$ cat src/rtl/dmux16_stream.sv
// Purpose: routes a 16-bit upstream word to one of two registered output slots selected by in_sel.
// Latency: a word accepted on edge N is on outk_data/outk_valid right after edge N.
// Backpressure: in_ready drops only when the selected slot is full and its downstream is stalled.
module dmux16_stream (
    input  logic        clk,
    input  logic        reset,
    input  logic [15:0] in_data,
    input  logic        in_sel,
    input  logic        in_valid,
    output logic        in_ready,
    output logic [15:0] out0_data,
    output logic        out0_valid,
    input  logic        out0_ready,
    output logic [15:0] out1_data,
    output logic        out1_valid,
    input  logic        out1_ready,
    output logic [7:0]  out0_count,
    output logic [7:0]  out1_count
);

    typedef struct packed {
        logic        vld;
        logic [15:0] dat;
    } slot_t;

    slot_t      slot_q [2];
    logic [7:0] cnt_q  [2];

    logic [1:0] dst_rdy;
    logic [1:0] acc_k;
    logic [1:0] dlv_k;
    logic       accept;

    assign dst_rdy = {out1_ready, out0_ready};

    // A full slot can still take a word in the cycle it drains, giving 1 word/cycle.
    always_comb begin
        in_ready = !reset && (!slot_q[in_sel].vld || dst_rdy[in_sel]);
    end

    assign accept = in_valid && in_ready;

    always_comb begin
        acc_k = '0;
        dlv_k = '0;
        for (int k = 0; k < 2; k++) begin
            acc_k[k] = accept && (int'(in_sel) == k);
            dlv_k[k] = slot_q[k].vld && dst_rdy[k];
        end
    end

    always_ff @(posedge clk) begin
        if (reset) begin
            for (int k = 0; k < 2; k++) begin
                slot_q[k] <= '0;
                cnt_q[k]  <= '0;
            end
        end else begin
            for (int k = 0; k < 2; k++) begin
                // Data is left in place on drain so an idle output shows the last word.
                if (acc_k[k]) begin
                    slot_q[k].vld <= 1'b1;
                    slot_q[k].dat <= in_data;
                end else if (dlv_k[k]) begin
                    slot_q[k].vld <= 1'b0;
                end
                if (dlv_k[k]) begin
                    cnt_q[k] <= cnt_q[k] + 8'd1;
                end
            end
        end
    end

    assign out0_valid = slot_q[0].vld;
    assign out0_data  = slot_q[0].dat;
    assign out1_valid = slot_q[1].vld;
    assign out1_data  = slot_q[1].dat;
    assign out0_count = cnt_q[0];
    assign out1_count = cnt_q[1];

endmodule

$ cat config.mk
export PLATFORM = ihp-sg13g2
export DESIGN_NAME = dmux16_stream
export DESIGN_NICKNAME = d
export VERILOG_FILES = /design/src/rtl/dmux16_stream.sv
export SDC_FILE = /design/constraint.sdc
export NUM_CORES = 1
export LEC_CHECK = 0
export CAP_MARGIN = 10
export CORE_MARGIN = 24
export CORE_UTILIZATION = 35
export DETAILED_ROUTE_END_ITERATION = 7
export DONT_BUFFER_PORTS = 1
export PLACE_DENSITY_LB_ADDON = 0.05
export SYNTH_ARGS = -nofsm -noshare
export SYNTH_HDL_FRONTEND = slang
export SYNTH_SLANG_ARGS = --single-unit
$ cat constraint.sdc
create_clock -name clk -period 2.1 [get_ports clk]
set_input_delay 0 -clock clk [delete_from_list [all_inputs] [get_ports clk]]
set_output_delay 0 -clock clk [all_outputs]
set_load 0.005 [all_outputs]
### Yosys cells after proc, flatten, opt, wreduce, memory -nomap -nowiden

Memories as Yosys holds them, arrays and structs flattened.
Cells that the tools add are included.
Widths: inputs -> output; s select.

* output and inout bits: 51
* flip-flop bits (word level): 0
* bits of input ports: 22
* word-level logic and storage cells: 53
* memories: 2
* bits in writable memories: 50

Memory list
* slot_q: words 2, width 17, rd ports 3, clocked after Yosys merged registers in 0, write ports 2, RTL line 26 `slot_t slot_q [2];`
* cnt_q: words 2, width 8, rd ports 2, clocked after Yosys merged registers in 0, write ports 2, RTL line 27 `logic [7:0] cnt_q [2];`

* order comparisons: 1
* bitwise gates (word level): 9
* reduce and logical (&&, ||, !) cells: 9
* add/subtract/negate cells: 2
* mux-type cells: 30

Operator list (count)
* $mux 16: 2
* $mux 1: 26
* $add 8x1->8 const B: 2
* $mux 8: 2
* $or 1x1->1: 8
* $logic_and 1x1->1: 6
* $logic_not 1->1: 2
* $lt 1x2->1 const B: 1
* $logic_or 1x1->1: 1
* $not 1->1: 1

### Logic depth before layout (Yosys ltp)

* depth in word-level cells: 11
* gate-level depth with buffers: 5
* depth with buffers taken out: 3

### Worst setup path after synthesis

No wires, ideal clock.

* path kind: register to register
* start: memory cnt_q[0][0]
* end: memory cnt_q[0][7]
* required time: 1.978 ns
* path buffers: 0
* slack: 1.247 ns
* arrival: 0.731 ns
* cell stages (with the launch flop): 4
* library setup time: 0.122 ns
* clock period less this slack: 0.853 ns
* cell sequence: dfrbpq_1 -> nand4_1 -> nor3_1 -> mux2_1

RTL lines (RTL line)
* start, declared: 27

==> flow_summary_export.csv <==
group,metric,value,unit
status,status,"finished, final reports clean",
floorplan,ios,73,
drt,wl_metal4,0,um
sta,period_share,65.4,%
clock_network,cts_setup_buffers,0,
clock_network,cts_hold_buf,23,
grt,grt_overflow,0,
setup_path,path_max_fanout,8,
clock_network,root_buffer,"buf_4",
power_and_ir_drop,leakagePower,0.437,uW
setup_path,path_cells,"dlygate4sd3_1 > buf_1 > buf_1 > nor2b_2 > and3_1 > buf_1 > mux2_1",
sta,tns,0,ns
floorplan,nWellTaps,0,
floorplan,fp.dieW,159,um
drt,route.metal3.wl,4070,um
setup_path,cp_slowest_cell,"dlygate4sd3_1",
logic_synthesis,netlist-cell-type-count,24,
final_layout,area_delta_synth_final,18.8,%
grt,grt_max_degree,58,
final_layout,n_antenna_cell,0,
power_and_ir_drop,power_frac_seq,73.4,%
setup_path,crit_arrival,1.49,ns
power_and_ir_drop,clockPowerShare,20.8,%
sta,period_needed,1.37,ns
clock_network,clk_path_buf_depth,2,
clock_network,clk_latency,0.23,ns
clock_network,cts_buffers,9,
placement,dpl_cell_area,0.00449,mm^2
clock_network,cts_tree,"built",
sta,holdWs,0.0213,ns
grt,grt_pass1_vias,1650,
power_and_ir_drop,swShare,15.2,%
final_layout,fillers,692,
logic_synthesis,synth.avg_cell_area,21.3,um^2
logic_synthesis,synth_seq_area_share,57.1,%
logic_synthesis,synth_top_cell_by_area,"dfrbpq_1",
power_and_ir_drop,p_sw,280,uW
setup_path,cp_top_family,"buffers and inverters",
logic_synthesis,synth_cells,202,
final_layout,utilization,43.6,%
final_layout,fin_area,0.00510,mm^2
drt,via_per_inst,5.21,
floorplan,num_rows,28,
logic_synthesis,synth_seq_cells,50,
drt,drt-metal2-wl,4180,um
clock_network,cts_num_sinks,50,
drt,drt-total-wl,8250,um
worst_hold_path,hold_depth,3,
setup_path,path_depth,7,
final_layout,final_nets,310,
sta,clock_skew,0.00512,ns
sta,hold_viol_final,0,
worst_hold_path,hp-class,"input port to flip-flop",
drt,drc,0,
placement,gp_congestion,0.498,
setup_path,worstSetupStartpointType,"input port",
floorplan,dieArea,0.0252,mm^2
clock_network,cts_resized,0,
power_and_ir_drop,p_per_area,360,mW/mm^2
final_layout,drive_gt1_share,4.11,%
sta,setup_slack,0.726,ns
grt,track_usage,4.53,%
setup_path,worst_ep_required_time,2.21,ns
clock_network,htreeDepth,3,
power_and_ir_drop,peakVddDrop,0.00379,V
floorplan,core-area,0.0117,mm^2
sta,grt_setup_unrepaired,"no",
power_and_ir_drop,p_comb_share,5.9,%
grt,antenna_found_initial,0,
flow_run,maxCapViolCount,0,
logic_synthesis,synth.most_common_cell,"dfrbpq_1",
setup_path,slowest_delay,0.36,ns
setup_path,crit_top_cell,"buf_1",
setup_path,critPathKind,"input port to flip-flop",
drt,vias,1521,
logic_synthesis,synth_common_cells,"dfrbpq_1 (50), mux2_1 (38), nor2b_1 (38), nor2_1 (15), nand3_1 (6)",
logic_synthesis,synth_area_leaders,"dfrbpq_1 (57%), mux2_1 (16%), nor2b_1 (8.0%)",
logic_synthesis,synth_top_area_share,57.1,%
drt,drt_iter0_drc,47,
setup_path,reg2regPathDepth,4,
floorplan,dieHeight,159,um
clock_network,clk_pin_slew,0.05,ns
logic_synthesis,synth_flop_cell,"dfrbpq_1",
drt,first_pass_iters,4,
sta,drv_fanout,0,
sta,worst_slew_pin_slew,0.254,ns
grt,grt_pass1_wl,12500,um
logic_synthesis,yosysWarnings,1,
setup_path,crit_path_end_kind,"flip-flop",
sta,setup_violations,0,
placement,hpwl,5940,um
placement,post-place-ws,0.953,ns
setup_path,critPathBufInv,4,
drt,ant_nets,0,
sta,final_max_slew_viol_count,0,
sta,fmax,728,MHz
sta,slew_headroom,89.9,%
floorplan,initial_core_util,36.7,%
drt,wl_per_cell,28.3,um
placement,port_buffers,0,
logic_synthesis,syn_area,0.00429,mm^2
power_and_ir_drop,p_int,1560,uW
==> per-stage QoR <==
stage / total power (uW) / cells
after floorplan: 1430 / 251
after global placement: 1430 / 245
after detailed placement: 1430 / 245
after CTS: 1860 / 283
after global routing: 1910 / 292
final: 1840 / 292
==> logic make-up after synthesis <==
family / Yosys count / synth area share [%]
and+or+nand+nor: 83 / 17.9
DFF: 50 / 57.1
muxes: 38 / 16.1
buffers and inverters: 15 / 4.90
AOI/OAI and AO/OA: 9 / 1.90
xor gates and xnor gates: 6 / 2.03
other: 1 / 0.169
==> worst paths after layout <==
path,start,end,slack (ns)
worst max-delay path,reset,slot_q[1][1],0.73
worst max register to register,cnt_q[0][0],cnt_q[0][3],0.94
worst min register to register,cnt_q[0][5],cnt_q[0][5],0.36
worst min-delay path,out0_ready,cnt_q[0][5],0.02
==> power groups by stage <==
stage                     logic [uW]  registers, uW  clock network, uW
after floorplan                 76.2           1360                  0
after global placement          64.5           1370                  0
after detailed placement        65.3           1370                  0
after CTS                        105           1350                406
after global routing             120           1350                437
final                            108           1350                382
==> worst min-delay path, delay by kind of cell <==
kind / cells / cell delay, ns
AND/OR/NAND/NOR: 2 / 0.16
AO/OA/AOI/OAI: 1 / 0.05
==> final cells by class <==
| cell class | instances | area [um^2] | share of cell area [%] |
|---|---|---|---|
| timing repair buffer | 36 | 470 | 9.22 |
| sequential | 50 | 2450 | 48.0 |
| clock buffer | 9 | 131 | 2.56 |
| multi-input combinational | 136 | 1630 | 31.9 |
| inverter | 5 | 27.2 | 0.534 |
| clock inverter | 6 | 32.7 | 0.641 |
| tie | 50 | 363 | 7.12 |
==> cells in the final DEF, fill, tap and decap left out, drive strengths merged <==
cell	netlist	final
a21oi	5	5
and3	2	2
and4	2	2
buf	10	22
dfrbpq	50	50
dlygate4sd3	0	23
inv	5	11
mux2	38	38
nand2	5	5
nand2b	2	2
nand3	6	6
nand3b	4	4
nand4	2	2
nor2	15	15
nor2b	39	39
nor3	5	5
o21ai	4	4
or2	1	1
tiehi	1	50
xnor2	2	2
xor2	4	4
==> per-layer routing <==
layer | vias up | global-route usage, % | share of wire [%]
Metal2 | 676 | 10.7 | 51
Metal1 | 845 | - | -
Metal3 | 0 | 7.71 | 49
Metal5 | - | 0 | 0
Metal4 | 0 | 0 | 0
==> state kept, by name (all words and copies together) (netlist names) <==
register,count
cnt_q,16
slot_q,34
Power figures use the tool's default switching activity.
